This design was run with modified .lib files in place of the original ASAP7 PDK's. Gate delays, capacitances and power were changed (see the excerpt below), so these are not the results of the original ASAP7. The PDK's .lef, .gds and wire RC files are unchanged.

<file path="src/rtl/mem_branch_resolver.sv">
// MEM-stage branch resolver: owns the architectural NZP condition codes,
// resolves BR/JMP/JSR/TRAP against the fetch-time prediction, issues a
// one-cycle flush/redirect on mispredicts, squashes the wrong-path
// instruction behind it, and emits predictor updates and saturating counters.
module mem_branch_resolver #(
  parameter int width     = 16,
  parameter int cnt_width = 16
) (
  input  logic                 clk,
  input  logic                 reset_n,
  input  logic                 mem_valid,
  input  logic                 mem_stall,
  input  logic                 is_br,
  input  logic                 is_jump,
  input  logic [2:0]           br_nzp,
  input  logic                 predicted_taken,
  input  logic                 predictor_sel,
  input  logic [width-1:0]     btb_target,
  input  logic [width-1:0]     flush_pc,
  input  logic [width-1:0]     target_pc,
  input  logic [width-1:0]     pc,
  input  logic                 cc_load,
  input  logic [width-1:0]     cc_value,
  output logic [2:0]           nzp,
  output logic                 flush,
  output logic [width-1:0]     redirect_pc,
  output logic                 mem_squash,
  output logic                 bp_update_valid,
  output logic [width-1:0]     bp_update_pc,
  output logic                 bp_update_taken,
  output logic [width-1:0]     bp_update_target,
  output logic                 bp_update_sel,
  output logic [cnt_width-1:0] branch_count,
  output logic [cnt_width-1:0] mispredict_count
);

  typedef enum logic [0:0] {RUN, FLUSH} state_t;

  state_t state;
  state_t state_next;

  logic accept;
  logic is_ctrl;
  logic taken;
  logic mispredict;
  logic resolve;
  logic [2:0] cc_next;

  // The wrong-path slot is blocked while flushing; branches read the CC
  // produced by older instructions, i.e. the registered nzp.
  assign accept     = mem_valid & ~mem_stall & (state == RUN);
  assign is_ctrl    = is_br | is_jump;
  assign taken      = is_jump | (is_br & (|(br_nzp & nzp)));
  assign mispredict = is_ctrl & ((taken != predicted_taken) |
                                 (taken & predicted_taken & (btb_target != target_pc)));
  assign resolve    = accept & is_ctrl;

  // The FLUSH cycle is both the fetch redirect and the squash of MEM.
  assign flush      = (state == FLUSH);
  assign mem_squash = (state == FLUSH);

  // Decode a data word into a one-hot N/Z/P code.
  always_comb begin
    cc_next = 3'b001;
    if (cc_value[width-1])
      cc_next = 3'b100;
    else if (cc_value == '0)
      cc_next = 3'b010;
  end

  // Next-state logic: a mispredicted resolution costs exactly one FLUSH cycle.
  always_comb begin
    state_next = state;
    case (state)
      RUN:     if (resolve && mispredict) state_next = FLUSH;
      FLUSH:   state_next = RUN;
      default: state_next = RUN;
    endcase
  end

  // State register.
  always_ff @(posedge clk) begin
    if (!reset_n)
      state <= RUN;
    else
      state <= state_next;
  end

  // Architectural condition-code register.
  always_ff @(posedge clk) begin
    if (!reset_n)
      nzp <= 3'b010;
    else if (accept && cc_load)
      nzp <= cc_next;
  end

  // Redirect target and predictor update; the valid bit is a single-cycle pulse.
  always_ff @(posedge clk) begin
    if (!reset_n) begin
      redirect_pc      <= '0;
      bp_update_valid  <= 1'b0;
      bp_update_pc     <= '0;
      bp_update_taken  <= 1'b0;
      bp_update_target <= '0;
      bp_update_sel    <= 1'b0;
    end else begin
      bp_update_valid <= resolve;
      if (resolve) begin
        bp_update_pc     <= pc;
        bp_update_taken  <= taken;
        bp_update_target <= target_pc;
        bp_update_sel    <= predictor_sel;
        if (mispredict)
          redirect_pc <= taken ? target_pc : flush_pc;
      end
    end
  end

  // Saturating performance counters.
  always_ff @(posedge clk) begin
    if (!reset_n) begin
      branch_count     <= '0;
      mispredict_count <= '0;
    end else if (resolve) begin
      if (!(&branch_count))
        branch_count <= branch_count + cnt_width'(1);
      if (mispredict && !(&mispredict_count))
        mispredict_count <= mispredict_count + cnt_width'(1);
    end
  end

endmodule

</file>
<file path="config.mk">
export PLATFORM = asap7
export DESIGN_NAME = mem_branch_resolver
export DESIGN_NICKNAME = d
export VERILOG_FILES = /design/src/rtl/mem_branch_resolver.sv
export SDC_FILE = /design/constraint.sdc
export NUM_CORES = 1
export LEC_CHECK = 0
export BC_NLDM_LIB_FILES = /design/modified/asap7sc7p5t_AO_RVT_FF_nldm_211120.lib /design/modified/asap7sc7p5t_INVBUF_RVT_FF_nldm_220122.lib /design/modified/asap7sc7p5t_OA_RVT_FF_nldm_211120.lib /design/modified/asap7sc7p5t_SIMPLE_RVT_FF_nldm_211120.lib /design/modified/asap7sc7p5t_SEQ_RVT_FF_nldm_220123.lib
export BUFFER_PORTS_ARGS = -buffer_cell BUFx4_ASAP7_75t_R
export CAP_MARGIN = 10
export CELL_PAD_IN_SITES_DETAIL_PLACEMENT = 0
export CELL_PAD_IN_SITES_GLOBAL_PLACEMENT = 1
export CORE_UTILIZATION = 42
export CORNER = BC
export DETAILED_ROUTE_END_ITERATION = 10
export PLACE_DENSITY_LB_ADDON = 0.1
export SLEW_MARGIN = 20
export SYNTH_ARGS = -nofsm -noshare
export SYNTH_HDL_FRONTEND = slang
export SYNTH_SLANG_ARGS = --single-unit
export TNS_END_PERCENT = 20
</file>
<file path="constraint.sdc">
# times in ps, capacitances in fF
create_clock -name clk -period 721 [get_ports clk]
set_input_delay 36.05 -clock clk [delete_from_list [all_inputs] [get_ports clk]]
set_output_delay 36.05 -clock clk [all_outputs]
set_load 1 [all_outputs]
</file>
<file path="asap7_excerpts/config.mk">
# From asap7/config.mk (excerpt)
# A value set with ?= is a default, which the design's own settings replace.
export DONT_USE_CELLS          = *x1p*_ASAP7* *xp*_ASAP7*
export DONT_USE_CELLS          += SDF* ICG*
export MIN_ROUTING_LAYER       ?= M2
export MIN_CLK_ROUTING_LAYER   ?= M4
export MAX_ROUTING_LAYER       ?= M7
</file>
<file path="asap7_excerpts/tech.lef">
# From asap7/lef/asap7_tech_1x_201209.lef (excerpt)
LAYER M1
  TYPE ROUTING ;
  DIRECTION VERTICAL ;
  PITCH 0.036 ;
  WIDTH 0.018 ;
END M1
LAYER M2
  TYPE ROUTING ;
  DIRECTION HORIZONTAL ;
  WIDTH 0.018 ;
  PITCH 0.045 0.036 ;
END M2
LAYER M3
  TYPE ROUTING ;
  DIRECTION VERTICAL ;
  PITCH 0.036 ;
  WIDTH 0.018 ;
END M3
LAYER M4
  TYPE ROUTING ;
  DIRECTION HORIZONTAL ;
  PITCH 0.048 ;
  WIDTH 0.024 ;
END M4
LAYER M5
  TYPE ROUTING ;
  DIRECTION VERTICAL ;
  PITCH 0.048 ;
  WIDTH 0.024 ;
END M5
LAYER M6
  TYPE ROUTING ;
  DIRECTION HORIZONTAL ;
  PITCH 0.064 ;
  WIDTH 0.032 ;
END M6
LAYER M7
  TYPE ROUTING ;
  DIRECTION VERTICAL ;
  PITCH 0.064 ;
  WIDTH 0.032 ;
  TYPE ROUTING ;
  DIRECTION VERTICAL ;
END M7
# From asap7/lef/asap7sc7p5t_28_R_1x_220121a.lef (excerpt)
SITE asap7sc7p5t
  CLASS CORE ;
  SIZE 0.054 BY 0.270 ;
END asap7sc7p5t
</file>
<file path="asap7_excerpts/setRC.tcl">
# From asap7/setRC.tcl (excerpt)
# kohm/um and fF/um, for estimates until the routed wires are extracted.
set_layer_rc -layer M2 -resistance 4.62311E-02 -capacitance 1.84542E-01
set_layer_rc -layer M3 -resistance 3.63251E-02 -capacitance 1.53955E-01
set_layer_rc -layer M4 -resistance 2.03083E-02 -capacitance 1.89434E-01
set_layer_rc -layer M5 -resistance 1.93005E-02 -capacitance 1.71593E-01
set_layer_rc -layer M6 -resistance 1.18619E-02 -capacitance 1.76146E-01
set_layer_rc -layer M7 -resistance 1.25311E-02 -capacitance 1.47030E-01
set_wire_rc -signal -resistance 3.23151E-02 -capacitance 1.73323E-01
set_wire_rc -clock -resistance 5.13971E-02 -capacitance 1.44549E-01
</file>
<file path="asap7_excerpts/modified/cells.lib">
/* Modified .lib (not the original ASAP7 values) */
/* An excerpt, not the whole library; the values are the modified ones that the flow read. It holds,
   for a selection of cell families, the type with the most total area after synthesis of the first
   run. It also covers part of the worst setup path after synthesis of the first run. Some of that
   path's arcs have their delay table, with only the index points near the path's slews and loads.
   Where several tables fit an arc's edges, the slowest sets its delay; tables that set no delay on
   this path are left out. The other tables are samples, cut to their first index points. All files
   have the units and conditions of the first. Other cells, attributes and tables are omitted. */
/* /design/modified/asap7sc7p5t_AO_RVT_FF_nldm_211120.lib (modified) */
library (asap7sc7p5t_AO_RVT_FF_nldm_211120) {
  delay_model : table_lookup;
  capacitive_load_unit (1,ff);
  leakage_power_unit : "1pW";
  time_unit : "1ps";
  voltage_unit : "1V";
  nom_voltage : 0.77;
  lu_table_template (delay_template_7x7_x1) {
    variable_1 : input_net_transition;
    variable_2 : total_output_net_capacitance;
  }
  cell (AO21x1_ASAP7_75t_R) {
    area : 0.08748;
    leakage_power () {
      value : 186.994;
    }
    pin (Y) {
      direction : output;
      function : "(A1 * A2) + (B)";
    }
    pin (A1) {
      direction : input;
      capacitance : 0.861811;
    }
    pin (A2) {
      direction : input;
      capacitance : 0.8815;
    }
    pin (B) {
      direction : input;
      capacitance : 0.881904;
    }
  }
  cell (AO222x2_ASAP7_75t_R) {
    area : 0.17496;
    pin (Y) {
      direction : output;
      function : "(A1 * A2) + (B1 * B2) + (C1 * C2)";
      timing () {
        related_pin : "A1";
        timing_sense : positive_unate;
        timing_type : combinational;
        when : "(A2 * B1 * !B2 * C1 * !C2)";
        cell_fall (delay_template_7x7_x1) {
          index_1 ("10, 20");
          index_2 ("2.88, 5.76");
          values ( \
            "37.7464, 43.1905", \
            "39.5959, 45.0289" \
          );
        }
      }
    }
    pin (A1) {
      direction : input;
      capacitance : 0.850693;
    }
    pin (A2) {
      direction : input;
      capacitance : 0.803246;
    }
    pin (B1) {
      direction : input;
      capacitance : 0.84536;
    }
    pin (B2) {
      direction : input;
      capacitance : 0.780848;
    }
    pin (C1) {
      direction : input;
      capacitance : 0.906785;
    }
    pin (C2) {
      direction : input;
      capacitance : 0.847001;
    }
  }
}
/* /design/modified/asap7sc7p5t_INVBUF_RVT_FF_nldm_220122.lib (modified) */
library (asap7sc7p5t_INVBUF_RVT_FF_nldm_211120) {
  lu_table_template (delay_template_7x7_x1) {
    variable_1 : input_net_transition;
    variable_2 : total_output_net_capacitance;
  }
  power_lut_template (power_template_7x7_x1) {
    variable_1 : input_transition_time;
    variable_2 : total_output_net_capacitance;
  }
  cell (BUFx2_ASAP7_75t_R) {
    area : 0.0729;
    leakage_power () {
      value : 123.51;
    }
    pin (Y) {
      direction : output;
      function : "A";
    }
    pin (A) {
      direction : input;
      capacitance : 0.738614;
    }
  }
  cell (BUFx6f_ASAP7_75t_R) {
    area : 0.1458;
    pin (Y) {
      direction : output;
      function : "A";
      timing () {
        related_pin : "A";
        timing_sense : positive_unate;
        timing_type : combinational;
        cell_rise (delay_template_7x7_x1) {
          index_1 ("10, 20");
          index_2 ("5.76, 11.52, 23.04");
          values ( \
            "15.0231, 18.0516, 23.6603", \
            "17.6801, 20.7217, 26.3644" \
          );
        }
      }
    }
    pin (A) {
      direction : input;
      capacitance : 1.70644;
    }
  }
  cell (INVx1_ASAP7_75t_R) {
    area : 0.04374;
    leakage_power () {
      value : 43.3795;
    }
    pin (Y) {
      direction : output;
      function : "!A";
      internal_power () {
        related_pin : "A";
        rise_power (power_template_7x7_x1) {
          index_1 ("5, 10, 20");
          index_2 ("0.72, 1.44");
          values ( \
            "0.16392, 0.168822", \
            "0.157827, 0.160777", \
            "0.159955, 0.161108" \
          );
        }
      }
    }
    pin (A) {
      direction : input;
      capacitance : 0.834134;
    }
  }
  cell (INVx3_ASAP7_75t_R) {
    area : 0.0729;
    pin (Y) {
      direction : output;
      function : "!A";
      timing () {
        related_pin : "A";
        timing_sense : negative_unate;
        timing_type : combinational;
        cell_fall (delay_template_7x7_x1) {
          index_1 ("10, 20, 40, 80");
          index_2 ("2.88, 5.76");
          values ( \
            "6.9267, 9.62887", \
            "8.81362, 12.3793", \
            "11.103, 15.9032", \
            "13.8844, 20.312" \
          );
        }
      }
    }
    pin (A) {
      direction : input;
      capacitance : 2.39053;
    }
  }
}
/* /design/modified/asap7sc7p5t_OA_RVT_FF_nldm_211120.lib (modified) */
library (asap7sc7p5t_OA_RVT_FF_nldm_211120) {
  lu_table_template (delay_template_7x7_x1) {
    variable_1 : input_net_transition;
    variable_2 : total_output_net_capacitance;
  }
  power_lut_template (power_template_7x7_x1) {
    variable_1 : input_transition_time;
    variable_2 : total_output_net_capacitance;
  }
  cell (OA211x2_ASAP7_75t_R) {
    area : 0.11664;
    leakage_power () {
      value : 143.93;
    }
    pin (Y) {
      direction : output;
      function : "(A1 * B * C) + (A2 * B * C)";
      internal_power () {
        related_pin : "C";
        when : "(!A1 * A2 * B)";
        rise_power (power_template_7x7_x1) {
          index_1 ("5, 10, 20");
          index_2 ("1.44, 2.88, 5.76");
          values ( \
            "0.162054, 0.16629, 0.17281", \
            "0.160551, 0.164644, 0.171221", \
            "0.158685, 0.162143, 0.16416" \
          );
        }
      }
    }
    pin (A1) {
      direction : input;
      capacitance : 0.703516;
    }
    pin (A2) {
      direction : input;
      capacitance : 0.741545;
    }
    pin (B) {
      direction : input;
      capacitance : 0.568122;
    }
    pin (C) {
      direction : input;
      capacitance : 0.581439;
    }
  }
  cell (OA21x2_ASAP7_75t_R) {
    area : 0.10206;
    pin (Y) {
      direction : output;
      function : "(A1 * B) + (A2 * B)";
      timing () {
        related_pin : "A2";
        timing_sense : positive_unate;
        timing_type : combinational;
        cell_rise (delay_template_7x7_x1) {
          index_1 ("10, 20, 40");
          index_2 ("1.44, 2.88, 5.76");
          values ( \
            "12.6104, 14.54, 17.8583", \
            "14.6823, 16.6069, 19.9267", \
            "17.5169, 19.4918, 22.8635" \
          );
        }
      }
    }
    pin (A1) {
      direction : input;
      capacitance : 0.803864;
    }
    pin (A2) {
      direction : input;
      capacitance : 0.843037;
    }
    pin (B) {
      direction : input;
      capacitance : 0.827217;
    }
  }
}
/* /design/modified/asap7sc7p5t_SIMPLE_RVT_FF_nldm_211120.lib (modified) */
library (asap7sc7p5t_SIMPLE_RVT_FF_nldm_250407) {
  lu_table_template (delay_template_7x7) {
    variable_1 : input_net_transition;
    variable_2 : total_output_net_capacitance;
  }
  cell (AND2x2_ASAP7_75t_R) {
    area : 0.08748;
    cell_leakage_power : 142.568;
    leakage_power () {
      value : 142.568;
    }
    pin (Y) {
      direction : output;
      function : "(A * B)";
    }
    pin (A) {
      direction : input;
      capacitance : 0.723875;
    }
    pin (B) {
      direction : input;
      capacitance : 0.738574;
    }
  }
  cell (AND5x1_ASAP7_75t_R) {
    area : 0.11664;
    pin (Y) {
      direction : output;
      function : "(A * B * C * D * E)";
      timing () {
        related_pin : "C";
        timing_sense : positive_unate;
        timing_type : combinational;
        cell_rise (delay_template_7x7) {
          index_1 ("10, 20, 40");
          index_2 ("5.76, 11.52");
          values ( \
            "37.3048, 51.1557", \
            "38.6631, 52.5075", \
            "41.1453, 55.0366" \
          );
        }
      }
    }
    pin (A) {
      direction : input;
      capacitance : 0.7242;
    }
    pin (B) {
      direction : input;
      capacitance : 0.66693;
    }
    pin (C) {
      direction : input;
      capacitance : 0.665121;
    }
    pin (D) {
      direction : input;
      capacitance : 0.664709;
    }
    pin (E) {
      direction : input;
      capacitance : 0.717318;
    }
  }
  cell (NAND2x1_ASAP7_75t_R) {
    area : 0.08748;
    cell_leakage_power : 100.771;
    leakage_power () {
      value : 100.771;
    }
    pin (Y) {
      direction : output;
      function : "(!A) + (!B)";
      timing () {
        related_pin : "A";
        timing_sense : negative_unate;
        timing_type : combinational;
        cell_rise (delay_template_7x7) {
          index_1 ("5, 10");
          index_2 ("0.72, 1.44");
          values ( \
            "5.35091, 6.73247", \
            "6.48185, 7.87166" \
          );
        }
      }
    }
    pin (A) {
      direction : input;
      capacitance : 1.02503;
    }
    pin (B) {
      direction : input;
      capacitance : 1.02652;
    }
  }
  cell (NOR2x1_ASAP7_75t_R) {
    area : 0.08748;
    cell_leakage_power : 72.0205;
    leakage_power () {
      value : 72.0205;
    }
    pin (Y) {
      direction : output;
      function : "(!A * !B)";
      timing () {
        related_pin : "A";
        timing_sense : negative_unate;
        timing_type : combinational;
        cell_rise (delay_template_7x7) {
          index_1 ("5, 10, 20");
          index_2 ("0.72, 1.44");
          values ( \
            "7.07036, 9.03887", \
            "8.34035, 10.3717", \
            "9.97651, 12.3984" \
          );
        }
      }
    }
    pin (A) {
      direction : input;
      capacitance : 1.01318;
    }
    pin (B) {
      direction : input;
      capacitance : 1.0269;
    }
  }
  cell (OR2x2_ASAP7_75t_R) {
    area : 0.08748;
    cell_leakage_power : 143.111;
    leakage_power () {
      value : 143.111;
    }
    pin (Y) {
      direction : output;
      function : "(A) + (B)";
    }
    pin (A) {
      direction : input;
      capacitance : 0.694684;
    }
    pin (B) {
      direction : input;
      capacitance : 0.692171;
    }
  }
  cell (OR5x1_ASAP7_75t_R) {
    area : 0.11664;
    pin (Y) {
      direction : output;
      function : "(A) + (B) + (C) + (D) + (E)";
      timing () {
        related_pin : "A";
        timing_sense : positive_unate;
        timing_type : combinational;
        cell_rise (delay_template_7x7) {
          index_1 ("40, 80");
          index_2 ("1.44, 2.88, 5.76");
          values ( \
            "16.3123, 19.3232, 25.0568", \
            "19.4043, 22.4591, 28.184" \
          );
        }
      }
    }
    pin (A) {
      direction : input;
      capacitance : 0.686481;
    }
    pin (B) {
      direction : input;
      capacitance : 0.632198;
    }
    pin (C) {
      direction : input;
      capacitance : 0.629774;
    }
    pin (D) {
      direction : input;
      capacitance : 0.630265;
    }
    pin (E) {
      direction : input;
      capacitance : 0.679595;
    }
  }
  cell (XNOR2x2_ASAP7_75t_R) {
    area : 0.16038;
    cell_leakage_power : 334.972;
    leakage_power () {
      value : 334.972;
    }
    pin (Y) {
      direction : output;
      function : "(A * B) + (!A * !B)";
      timing () {
        related_pin : "A";
        timing_sense : non_unate;
        timing_type : combinational;
        cell_rise (delay_template_7x7) {
          index_1 ("5, 10");
          index_2 ("1.44, 2.88, 5.76");
          values ( \
            "17.8324, 19.7823, 23.2832", \
            "18.826, 20.7806, 24.278" \
          );
        }
      }
    }
    pin (A) {
      direction : input;
      capacitance : 1.12553;
    }
    pin (B) {
      direction : input;
      capacitance : 1.05491;
    }
  }
}
/* /design/modified/asap7sc7p5t_SEQ_RVT_FF_nldm_220123.lib (modified) */
library (asap7sc7p5t_SEQ_RVT_FF_nldm_220123) {
  lu_table_template (delay_template_7x7) {
    variable_1 : input_net_transition;
    variable_2 : total_output_net_capacitance;
  }
  power_lut_template (passive_power_template_7x1) {
    variable_1 : input_transition_time;
  }
  cell (DFFHQNx1_ASAP7_75t_R) {
    area : 0.2916;
    leakage_power () {
      value : 201.935;
    }
    pin (QN) {
      direction : output;
      function : "IQN";
      timing () {
        related_pin : "CLK";
        timing_sense : non_unate;
        timing_type : rising_edge;
        cell_rise (delay_template_7x7) {
          index_1 ("5, 10");
          index_2 ("2.88, 5.76");
          values ( \
            "53.1661, 64.5619", \
            "55.0903, 66.5116" \
          );
        }
      }
    }
    pin (CLK) {
      direction : input;
      capacitance : 0.50635;
      internal_power () {
        when : "(!D * !QN)";
        fall_power (passive_power_template_7x1) {
          index_1 ("5, 10, 20");
          values ( \
            "0.562052, 0.557515, 0.553478" \
          );
        }
      }
    }
    pin (D) {
      direction : input;
      capacitance : 0.602709;
    }
    ff (IQN,IQNN) {
      clocked_on : "CLK";
      next_state : "!D";
    }
  }
}
</file>
# results with the modified .lib
Cells and area after synthesis of the first run, for the excerpt's cell types
{"lib_cell": "DFFHQNx1", "n": 87, "area_um2": 25.369}
{"lib_cell": "OA211x2", "n": 61, "area_um2": 7.115}
{"lib_cell": "INVx1", "n": 108, "area_um2": 4.724}
{"lib_cell": "AO21x1", "n": 40, "area_um2": 3.499}
{"lib_cell": "NAND2x1", "n": 32, "area_um2": 2.799}
{"lib_cell": "XNOR2x2", "n": 17, "area_um2": 2.726}
{"lib_cell": "AND2x2", "n": 30, "area_um2": 2.624}
{"lib_cell": "OR2x2", "n": 26, "area_um2": 2.274}
{"lib_cell": "BUFx2", "n": 23, "area_um2": 1.677}
{"lib_cell": "OR5x1", "n": 14, "area_um2": 1.633}
{"lib_cell": "OA21x2", "n": 8, "area_um2": 0.816}
{"lib_cell": "NOR2x1", "n": 7, "area_um2": 0.612}
{"lib_cell": "AND5x1", "n": 3, "area_um2": 0.350}
{"lib_cell": "BUFx6f", "n": 2, "area_um2": 0.292}
{"lib_cell": "AO222x2", "n": 1, "area_um2": 0.175}
{"lib_cell": "INVx3", "n": 2, "area_um2": 0.146}
{"lib_cell": "types not in the excerpt (21)", "n": 94, "area_um2": 11.270}
{"lib_cell": "total", "n": 555, "area_um2": 68.103}

Cell delays on the worst setup path before layout of the first run
No wires, ideal clock.
{"block": "synth_path_start", "path_kind": "register -> register", "launch_clk_at_ps": 0.0}
{"lib_cell": "DFFHQNx1", "arc": "CLK->QN", "edge_in_out": "rise->rise", "input_slew_ps": 0.0, "load_cap_fF": 3.37, "arc_delay_ps": 53.2}
{"lib_cell": "INVx3", "arc": "A->Y", "edge_in_out": "rise->fall", "input_slew_ps": 35.8, "load_cap_fF": 3.49, "arc_delay_ps": 11.6}
{"lib_cell": "AO222x2", "arc": "A1->Y", "edge_in_out": "fall->fall", "input_slew_ps": 14.4, "load_cap_fF": 3.92, "arc_delay_ps": 40.5}
{"lib_cell": "AOI21x1", "arc": "A2->Y", "edge_in_out": "fall->rise", "input_slew_ps": 19.4, "load_cap_fF": 5.85, "arc_delay_ps": 26.7}
{"lib_cell": "OR5x1", "arc": "A->Y", "edge_in_out": "rise->rise", "input_slew_ps": 43.4, "load_cap_fF": 1.71, "arc_delay_ps": 17.1}
{"lib_cell": "BUFx6f", "arc": "A->Y", "edge_in_out": "rise->rise", "input_slew_ps": 10.2, "load_cap_fF": 12.84, "arc_delay_ps": 18.8}
{"lib_cell": "BUFx12f", "arc": "A->Y", "edge_in_out": "rise->rise", "input_slew_ps": 16.9, "load_cap_fF": 11.61, "arc_delay_ps": 17.6}
{"lib_cell": "AND5x1", "arc": "C->Y", "edge_in_out": "rise->rise", "input_slew_ps": 11.1, "load_cap_fF": 0.84, "arc_delay_ps": 25.6}
{"lib_cell": "OA21x2", "arc": "A2->Y", "edge_in_out": "rise->rise", "input_slew_ps": 11.6, "load_cap_fF": 0.60, "arc_delay_ps": 11.8}
{"block": "synth_capture", "arrival_time_ps": 222.9, "t_required_ps": 702.4, "slack_ps": 479.5}

# results with the modified .lib
==> impl_metrics.env, run 1 <==
export IMPL_run_status="finished clean"
export IMPL_cts_max_level=3
export IMPL_clock_latency_ps=53
export IMPL_grt_pass1_wl_um=2630
export IMPL_period_needed_ps=342
export IMPL_clock_sinks=87
export IMPL_nFillCells=889
export IMPL_worstPathMaxFanout=28
export IMPL_clkTransAtPathRegs_ps=21
export IMPL_numCtsBuffers=9
export IMPL_multiInputGateArea_um2=35.3
export IMPL_start_util_pct=43.2
export IMPL_avgSynthCellArea_um2=0.123
export IMPL_design_area_um2=89.2
export IMPL_syn_area_um2=68.1
export IMPL_yosysUniqueCellTypes=37
export IMPL_cp_top_family="simple AND/OR/NAND/NOR gates"
export IMPL_die_area_um2=217
export IMPL_clkPwrFrac_pct=31.4
export IMPL_grt_max_degree=88
export IMPL_cp_slowest_cell="OR5x1"
export IMPL_path_cells="INVx3, AO222x2, AOI21x1, OR5x1, NAND2x1, OA211x2"
export IMPL_port_buffers=179
export IMPL_drt_first_pass_iters=4
export IMPL_seq_area_um2=25.4
export IMPL_ios=180
export IMPL_p_switching_uw=116
export IMPL_synthesis_nets=647
export IMPL_finalHoldViolCount=0
export IMPL_seqPwrFrac_pct=43.7
export IMPL_routed_wl_m4_um=188
export IMPL_gr_total_overflow=0
export IMPL_cts_tree="built"
export IMPL_syn_inst=555
export IMPL_fp_dieH_um=14.7
export IMPL_grt_pass1_vias=5443
export IMPL_cts_resized=0
export IMPL_path_buf_inv=1
export IMPL_rows=46
export IMPL_drive_gt1_share_pct=49.8
export IMPL_rsz0062_at_grt="false"
export IMPL_dp_hpwl_um=1330
export IMPL_diodes=0
export IMPL_power_density_mw_per_mm2=3880
export IMPL_p_int_uw=230
export IMPL_whs_ps=2.76
export IMPL_finalCritPeriodShare_pct=47.4
export IMPL_placed_cell_area_um2=86.9
export IMPL_synth_top_area_share_pct=37.3
export IMPL_slew_violations=0
export IMPL_drc=0
export IMPL_crit_type="reg -> reg"
export IMPL_cp_end_kind="flip-flop"
export IMPL_finalPower_uw=346
export IMPL_ys_ff_latch=87
export IMPL_clock_path_buffers=2
export IMPL_async_reset_ff_share_pct=0
export IMPL_wirelength_um=1700
export IMPL_power_static_leakage_uw=0.0885
export IMPL_peakVddDrop_v=0.00125
export IMPL_gp_congestion=0.579
export IMPL_r2r_start="nzp[0]$_SDFFE_PN0P_"
export IMPL_setup_tns_ps=0
export IMPL_yosysWarnings=1
export IMPL_top_layer="M5"
export IMPL_vias=5621
export IMPL_wl_m3_um=795
export IMPL_clockRootBuffer="BUFx4"
export IMPL_syn2layout_area_growth_pct=30.9
export IMPL_yosys_top_cells_area="DFFHQNx1 37%, OA211x2 10%, INVx1 6.9%, AO21x1 5.1%, NAND2x1 4.1%"
export IMPL_m2Wirelength_um=628
export IMPL_nNetsFinal=816
export IMPL_hp_start="target_pc[2]"
export IMPL_core_um2=158
export IMPL_yosysMostFrequentCell="INVx1"
export IMPL_arrival_ps=387
export IMPL_min_path_type="in -> reg"
export IMPL_setup_viol=0
export IMPL_switching_share_pct=33.5
export IMPL_tightest_slew_ps=195
export IMPL_post_cts_setup_buffers=0
export IMPL_track_usage_pct=9.71
export IMPL_drv_cap=0
export IMPL_postRouteAntennaNets=0
export IMPL_yosysSeqAreaShare_pct=37.3
export IMPL_max_slew_margin_pct=39.2
export IMPL_ys_flop_type="DFFHQNx1"
export IMPL_routedWlPerCell_um=2.08
export IMPL_drtIter0Drc=89
export IMPL_worst_ep_required_time_ps=766
export IMPL_p_comb_share_pct=24.9
export IMPL_start_kind="flip-flop"
export IMPL_skew_ps=3.43
export IMPL_via_per_inst=6.85
export IMPL_synth_common_cells="108 x INVx1, 87 x DFFHQNx1, 61 x OA211x2"
export IMPL_fmax_mhz=2930
export IMPL_startpoint="nzp[0]$_SDFFE_PN0P_"
export IMPL_slowest_delay_ps=87
export IMPL_die_w_um=14.7
export IMPL_yosysTopAreaCell="DFFHQNx1"
cell families after synthesis:
family	synth area share, %
AO/OA/AOI/OAI	24.0
XOR/XNOR	4.95
buffers and inverters	10.9
flip-flops	37.3
AND/OR/NAND/NOR	22.9
power groups by stage:
| stage | combinational, uW | sequential [uW] | clock (uW) |
|---|---|---|---|
| 6_report | 86.1 | 151 | 109 |
| 5_1_grt | 90.0 | 151 | 117 |
| 4_1_cts | 86.3 | 151 | 111 |
| 3_5_place_dp | 85.5 | 157 | 0 |
| 3_3_place_gp | 85.1 | 157 | 0 |
| 2_1_floorplan | 52.7 | 156 | 0 |
per-layer routing:
metal	global-route usage, %	up-vias
M5	3.44	0
M1	-	2225
M3	18.9	374
M4	4.82	114
M7	0	-
M2	20.5	2908
M6	0	0
sequential cells by signal, summed over array words and instances (netlist names):
name	flops
bp_update_valid	1
bp_update_taken	1
bp_update_sel	1
flush	1
nzp	3
mispredict_count	16
bp_update_target	16
branch_count	16
bp_update_pc	16
redirect_pc	16
per-stage QoR:
| stage | instances | utilization, % | setup slack (ps) |
|---|---|---|---|
| floorplan | 555 | - | 480 |
| global placement | 797 | 54.9 | 335 |
| detailed placement | 799 | 55.1 | 377 |
| CTS | 819 | 56.5 | 380 |
| global route | 821 | 56.6 | 364 |
| finish | 821 | 56.6 | 379 |
worst paths after layout:
check / endpoint / slack, ps / cells after the start
worst min register to register: mispredict_count[15]$_SDFFE_PN0P_ / 49 / 1
worst max-delay path: redirect_pc[8]$_SDFFE_PN0P_ / 379 / 6
worst min-delay path: bp_update_target[2]$_SDFFE_PN0P_ / 3 / 2
worst max register to register: redirect_pc[8]$_SDFFE_PN0P_ / 379 / 6
worst reg2reg max path: stages (launching register included):
cell and delay (ps):
DFFHQNx1 60, INVx3 15, AO222x2 32, AOI21x1 43, OR5x1 91, NAND2x1 63
OA211x2 31
cell type report:
| type | count | area share, % |
|---|---|---|
| Clock buffer | 12 | 1.68 |
| Inverter | 111 | 5.53 |
| Timing Repair Buffer | 187 | 21.4 |
| Tap cell | 92 | 3.01 |
| Multi-Input combinational cell | 328 | 39.6 |
| Sequential cell | 87 | 28.5 |
| Clock inverter | 4 | 0.376 |
placed cells by master, fill, tap and decap left out, types with 4 or more instances in the layout:
master / instances
NAND2x1: 32
AOI22x1: 7
AOI21x1: 5
OR4x1: 18
OAI21x1: 7
AND4x1: 10
AND2x2: 30
XNOR2x2: 17
OA211x2: 61
OR2x2: 26
NOR2x1: 7
AND3x1: 10
OA21x2: 8
INVx1: 108
OR3x1: 9
AO31x2: 4
OR5x1: 14
AO21x1: 40
XOR2x2: 4
BUFx4: 188
DFFHQNx1: 87
BUFx2: 6
timing repair:
item                       in CTS  in global routing
hold endpoints to repair        4                  2
setup endpoints to repair       0                  0
hold buffers                    4                  2
Power figures use the tool's default switching activity.
==> inputs of run 2 (changes only) <==
CORE_UTILIZATION = 39   (was 42)
clock period = 345 ps   (was 721 ps; I/O delays follow)
# results with the modified .lib
==> run 2 against run 1 <==
Net effect: hold slack worse by 0.18 ps; wire length is 5.3% higher; sequential power is 110% higher; fmax is 32% higher; die area is 6.6% higher; cell area is 4.2% higher; final cell count is 6.6% higher; flip-flop and latch count stayed put; register-to-register slack worse by 290 ps; power is 110% higher; clock skew is 0.51 ps higher; largest power group unchanged.
==> impl_metrics.env, run 2 (same netlist as run 1, synthesis figures left out) <==
export IMPL_run_status="finished clean"
export IMPL_clock_path_buffers=2
export IMPL_dp_hpwl_um=1390
export IMPL_grt_pass1_wl_um=2780
export IMPL_path_buf_inv=2
export IMPL_clkTransAtPathRegs_ps=21
export IMPL_setup_tns_ps=0
export IMPL_cp_end_kind="flip-flop"
export IMPL_post_cts_setup_buffers=0
export IMPL_gp_congestion=0.564
export IMPL_routedWlPerCell_um=2.05
export IMPL_finalCritPeriodShare_pct=74.8
export IMPL_drc=0
export IMPL_clock_latency_ps=53
export IMPL_path_cells="INVx3, AO222x2, AOI21x1, OR5x1, BUFx3, AO21x1, OA211x2"
export IMPL_wirelength_um=1790
export IMPL_worst_ep_required_time_ps=397
export IMPL_track_usage_pct=9.51
export IMPL_drive_gt1_share_pct=53.0
export IMPL_rsz0062_at_grt="false"
export IMPL_fp_dieH_um=15.2
export IMPL_core_um2=171
export IMPL_cts_max_level=3
export IMPL_power_density_mw_per_mm2=7900
export IMPL_stdcell_count=875
export IMPL_numCtsBuffers=9
export IMPL_clkPwrFrac_pct=31.2
export IMPL_drtIter0Drc=111
export IMPL_setup_viol=0
export IMPL_power_static_leakage_uw=0.0918
export IMPL_seqPwrFrac_pct=43.1
export IMPL_rows=48
export IMPL_pre_cts_slack_ps=82.6
export IMPL_p_switching_uw=240
export IMPL_nNetsFinal=866
export IMPL_hold_buffers=47
export IMPL_die_w_um=15.2
export IMPL_period_needed_ps=258
export IMPL_tightest_slew_ps=183
export IMPL_drv_cap=0
export IMPL_layout_common_cells="188 x BUFx4, 108 x INVx1, 87 x DFFHQNx1"
export IMPL_design_area_um2=92.9
export IMPL_port_buffers=179
export IMPL_arrival_ps=310
export IMPL_min_path_type="in -> reg"
export IMPL_placed_cell_area_um2=87.3
export IMPL_p_comb_share_pct=25.7
export IMPL_start_util_pct=39.9
export IMPL_start_kind="flip-flop"
export IMPL_via_per_inst=6.69
export IMPL_cts_tree="built"
export IMPL_p_int_uw=494
export IMPL_fmax_mhz=3870
export IMPL_nFillCells=965
export IMPL_crit_type="reg -> reg"
export IMPL_grt_max_degree=57
export IMPL_skew_ps=3.93
export IMPL_diodes=0
export IMPL_worstPathMaxFanout=17
export IMPL_syn2layout_area_growth_pct=36.4
export IMPL_dp_cells=808
export IMPL_peakVddDrop_v=0.00247
export IMPL_ios=180
export IMPL_layout_commonest_cell="BUFx4"
export IMPL_postRouteAntennaNets=0
export IMPL_vias=5855
export IMPL_drt_first_pass_iters=2
export IMPL_post_route_util_pct=54.4
export IMPL_grt_pass1_vias=5702
export IMPL_slew_violations=0
export IMPL_die_area_um2=231
export IMPL_switching_share_pct=32.7
export IMPL_clockRootBuffer="BUFx4"
export IMPL_max_slew_margin_pct=43.0
export IMPL_cp_slowest_cell="DFFHQNx1"
export IMPL_cts_resized=0
export IMPL_cp_top_family="compound AO/OA/AOI/OAI gates"
export IMPL_slowest_delay_ps=60
export IMPL_layout_setup_ws_ps=86.8
export IMPL_finalHoldViolCount=0
export IMPL_gr_total_overflow=0
export IMPL_clock_sinks=87
==> run 2: cell types whose count changed in the layout (fill, tap and decap cells not counted) <==
| cell | before | now |
|---|---|---|
| BUFx2 | 6 | 51 |
| BUFx3 | 0 | 7 |
| BUFx5 | 1 | 3 |
| INVx4 | 3 | 1 |
| BUFx10 | 1 | 0 |
| BUFx6f | 1 | 0 |
==> run 2: power by group through the flow <==
stage | logic [uW] | clock network (uW) | registers (uW)
global placement | 178 | 0 | 328
detailed placement | 179 | 0 | 328
floorplan | 110 | 0 | 327
finish | 189 | 229 | 316
global route | 197 | 243 | 317
CTS | 189 | 232 | 316
==> run 2: worst paths after layout <==
path | slack (ps) | startpoint | end | cells past startpoint
max reg2reg | 87 | nzp[0]$_SDFFE_PN0P_ | redirect_pc[9]$_SDFFE_PN0P_ | 7
min reg2reg | 49 | mispredict_count[15]$_SDFFE_PN0P_ | mispredict_count[15]$_SDFFE_PN0P_ | 1
min | 3 | reset_n | bp_update_pc[9]$_SDFFE_PN0P_ | 2
max | 87 | nzp[0]$_SDFFE_PN0P_ | redirect_pc[9]$_SDFFE_PN0P_ | 7
==> run 2: per-stage QoR <==
stage          hold slack, ps  power [uW]
4_1_cts                0.0165         738
3_5_place_dp             41.6         507
6_report                 2.58         734
2_1_floorplan            21.3         437
5_1_grt                 0.510         758
3_3_place_gp             41.5         506
==> run 2: layout make-up <==
class,count,area [um^2],area share (%)
inverters,111,4.93,5.31
well taps,96,2.80,3.01
clock buffers,14,1.74,1.87
multi-input cells,328,35.3,38.0
repair buffers,237,22.6,24.3
clock inverters,2,0.160,0.173
flip-flops and latches,87,25.4,27.3
==> run 2: metal layers <==
| metal | GRT usage (%) | part of all wire (%) | wire (um) | vias up |
|---|---|---|---|---|
| M6 | 0 | 0 | 0 | 0 |
| M7 | 0 | 0 | 0 | - |
| M3 | 18.5 | 47 | 841 | 340 |
| M1 | - | - | - | 2325 |
| M4 | 4.11 | 9.3 | 166 | 118 |
| M2 | 20.1 | 38 | 681 | 3072 |
| M5 | 3.84 | 5.9 | 105 | 0 |
==> inputs of run 3 (changes only) <==
CORE_UTILIZATION = 35   (was 39)
clock period = 233 ps   (was 345 ps; I/O delays follow)
# results with the modified .lib
==> run 3 against run 2 <==
Net effect: hold slack better by 0.29 ps; flip-flop and latch count stayed put; sequential share of layout area is 1.2 points lower; clock skew is 0.23 ps higher; setup slack worse by 81 ps; clock-buffer cell count is 3 lower; utilization is 3.5 points lower; fmax is 14% higher; final cell count is 6.5% higher; cell area is 4.8% higher; first-iteration DRC count is 36% higher; non-clock buffer count is 51 higher.
==> impl_metrics.env, run 3 (same netlist as run 1, synthesis figures left out) <==
export IMPL_run_status="finished clean"
export IMPL_gp_congestion=0.571
export IMPL_clock_latency_ps=54
export IMPL_drive_gt1_share_pct=55.9
export IMPL_worst_ep_required_time_ps=270
export IMPL_nFillCells=1053
export IMPL_postRouteAntennaNets=0
export IMPL_period_needed_ps=227
export IMPL_pre_cts_slack_ps=9.07
export IMPL_post_route_util_pct=50.9
export IMPL_via_per_inst=6.39
export IMPL_design_area_um2=97.3
export IMPL_clock_sinks=87
export IMPL_cp_end_kind="flip-flop"
export IMPL_placed_cell_area_um2=88.9
export IMPL_nNetsFinal=917
export IMPL_skew_ps=4.17
export IMPL_layout_setup_ws_ps=6.01
export IMPL_gr_total_overflow=0
export IMPL_port_buffers=179
export IMPL_cp_slowest_cell="DFFHQNx1"
export IMPL_core_um2=191
export IMPL_grt_pass1_wl_um=2950
export IMPL_seq_area_um2=25.4
export IMPL_cts_tree="built"
export IMPL_power_density_mw_per_mm2=11400
export IMPL_path_cells="INVx3, AO222x2, OA211x2, AND4x1, BUFx6f, OR5x1, AOI211x1"
export IMPL_finalCritPeriodShare_pct=97.4
export IMPL_vias=5953
export IMPL_layout_commonest_cell="BUFx4"
export IMPL_finalPower_uw=1110
export IMPL_drv_cap=0
export IMPL_crit_type="reg -> reg"
export IMPL_die_area_um2=254
export IMPL_tightest_slew_ps=111
export IMPL_ios=180
export IMPL_syn2layout_area_growth_pct=42.9
export IMPL_diodes=0
export IMPL_rsz0062_at_grt="true"
export IMPL_fmax_mhz=4410
export IMPL_die_w_um=15.9
export IMPL_grt_max_degree=47
export IMPL_arrival_ps=264
export IMPL_clkTransAtPathRegs_ps=23
export IMPL_drtIter0Drc=151
export IMPL_layout_common_cells="188 x BUFx4, 108 x INVx1, 87 x DFFHQNx1, 87 x BUFx2, 61 x OA211x2"
export IMPL_grt_pass1_vias=5987
export IMPL_cts_max_level=3
export IMPL_finalHoldViolCount=0
export IMPL_worstPathMaxFanout=13
export IMPL_min_path_type="in -> reg"
export IMPL_track_usage_pct=9.26
export IMPL_routedWlPerCell_um=2.03
export IMPL_peakVddDrop_v=0.00338
export IMPL_start_util_pct=35.6
export IMPL_dp_hpwl_um=1450
export IMPL_drt_first_pass_iters=3
export IMPL_wirelength_um=1890
export IMPL_setup_tns_ps=0
export IMPL_drc=0
export IMPL_fp_dieH_um=15.9
export IMPL_max_slew_margin_pct=65.3
export IMPL_numCtsBuffers=9
export IMPL_clock_path_buffers=2
export IMPL_start_kind="flip-flop"
export IMPL_multiInputGateArea_um2=35.3
export IMPL_setup_viol=0
export IMPL_clockRootBuffer="BUFx4"
export IMPL_slowest_delay_ps=61
export IMPL_power_static_leakage_uw=0.0971
export IMPL_slew_violations=0
export IMPL_rows=51
[run 3: cell count changes in the layout (fill, tap and decap cells not counted)]
cell    delta
BUFx12     -1
BUFx2     +36
BUFx24     +1
BUFx3     +10
BUFx4f     +1
BUFx5      -3
BUFx6f     +4
INVx2      +2
INVx3      +1
[run 3: worst paths after layout]
| check | start | to | slack (ps) | cells past startpoint |
|---|---|---|---|---|
| worst max-delay path | nzp[0]$_SDFFE_PN0P_ | mispredict_count[9]$_SDFFE_PN0P_ | 6 | 7 |
| worst min-delay path | target_pc[0] | bp_update_target[0]$_SDFFE_PN0P_ | 3 | 4 |
| worst max register to register | nzp[0]$_SDFFE_PN0P_ | mispredict_count[9]$_SDFFE_PN0P_ | 6 | 7 |
| worst min register to register | mispredict_count[15]$_SDFFE_PN0P_ | mispredict_count[15]$_SDFFE_PN0P_ | 48 | 1 |
[run 3: timing repair]
action,4_1_cts,5_1_grt
setup endpoints to repair,0,6
hold buffers,87,0
resized for setup,0,1
setup buffers,0,1
endpoints found under the hold margin,65,0
[run 3: layer usage]
metal,wire length (um),up-vias,global-route usage [%]
M1,-,2427,-
M2,696,3092,18.6
M3,899,319,19.0
M4,186,115,4.28
M5,110,0,3.29
M6,0,0,0
M7,0,-,0
[run 3: cell type report]
cell class / count / area share (%)
Inverter: 111 / 5.07
Multi-Input combinational cell: 328 / 36.3
Clock inverter: 5 / 0.360
Clock buffer: 11 / 1.63
Timing Repair Buffer: 288 / 27.5
Tap cell: 102 / 3.06
Sequential cell: 87 / 26.1
[run 3: critical path: cells and delay by family, from the launching register on]
kind	cells	cell delay, ps
flops	1	61
compound gates	3	73
simple gates	2	46
buf+inv	2	28
[run 3: report_power, final]
part / internal [uW] / switching [uW] / leakage, uW / total [uW]
Sequential: 456 / 11.8 / 0.0190 / 467
Combinational: 152 / 145 / 0.0758 / 297
Clock: 133 / 214 / 0.00225 / 347
Total: 740 / 372 / 0.0971 / 1110
[run 3: metrics by stage]
step                      instances  hold slack (ps)
after floorplan                 555             15.7
after global placement          828             36.4
after detailed placement        828             36.2
after CTS                       931             1.15
after global routing            932          0.00547
final                           932             2.86
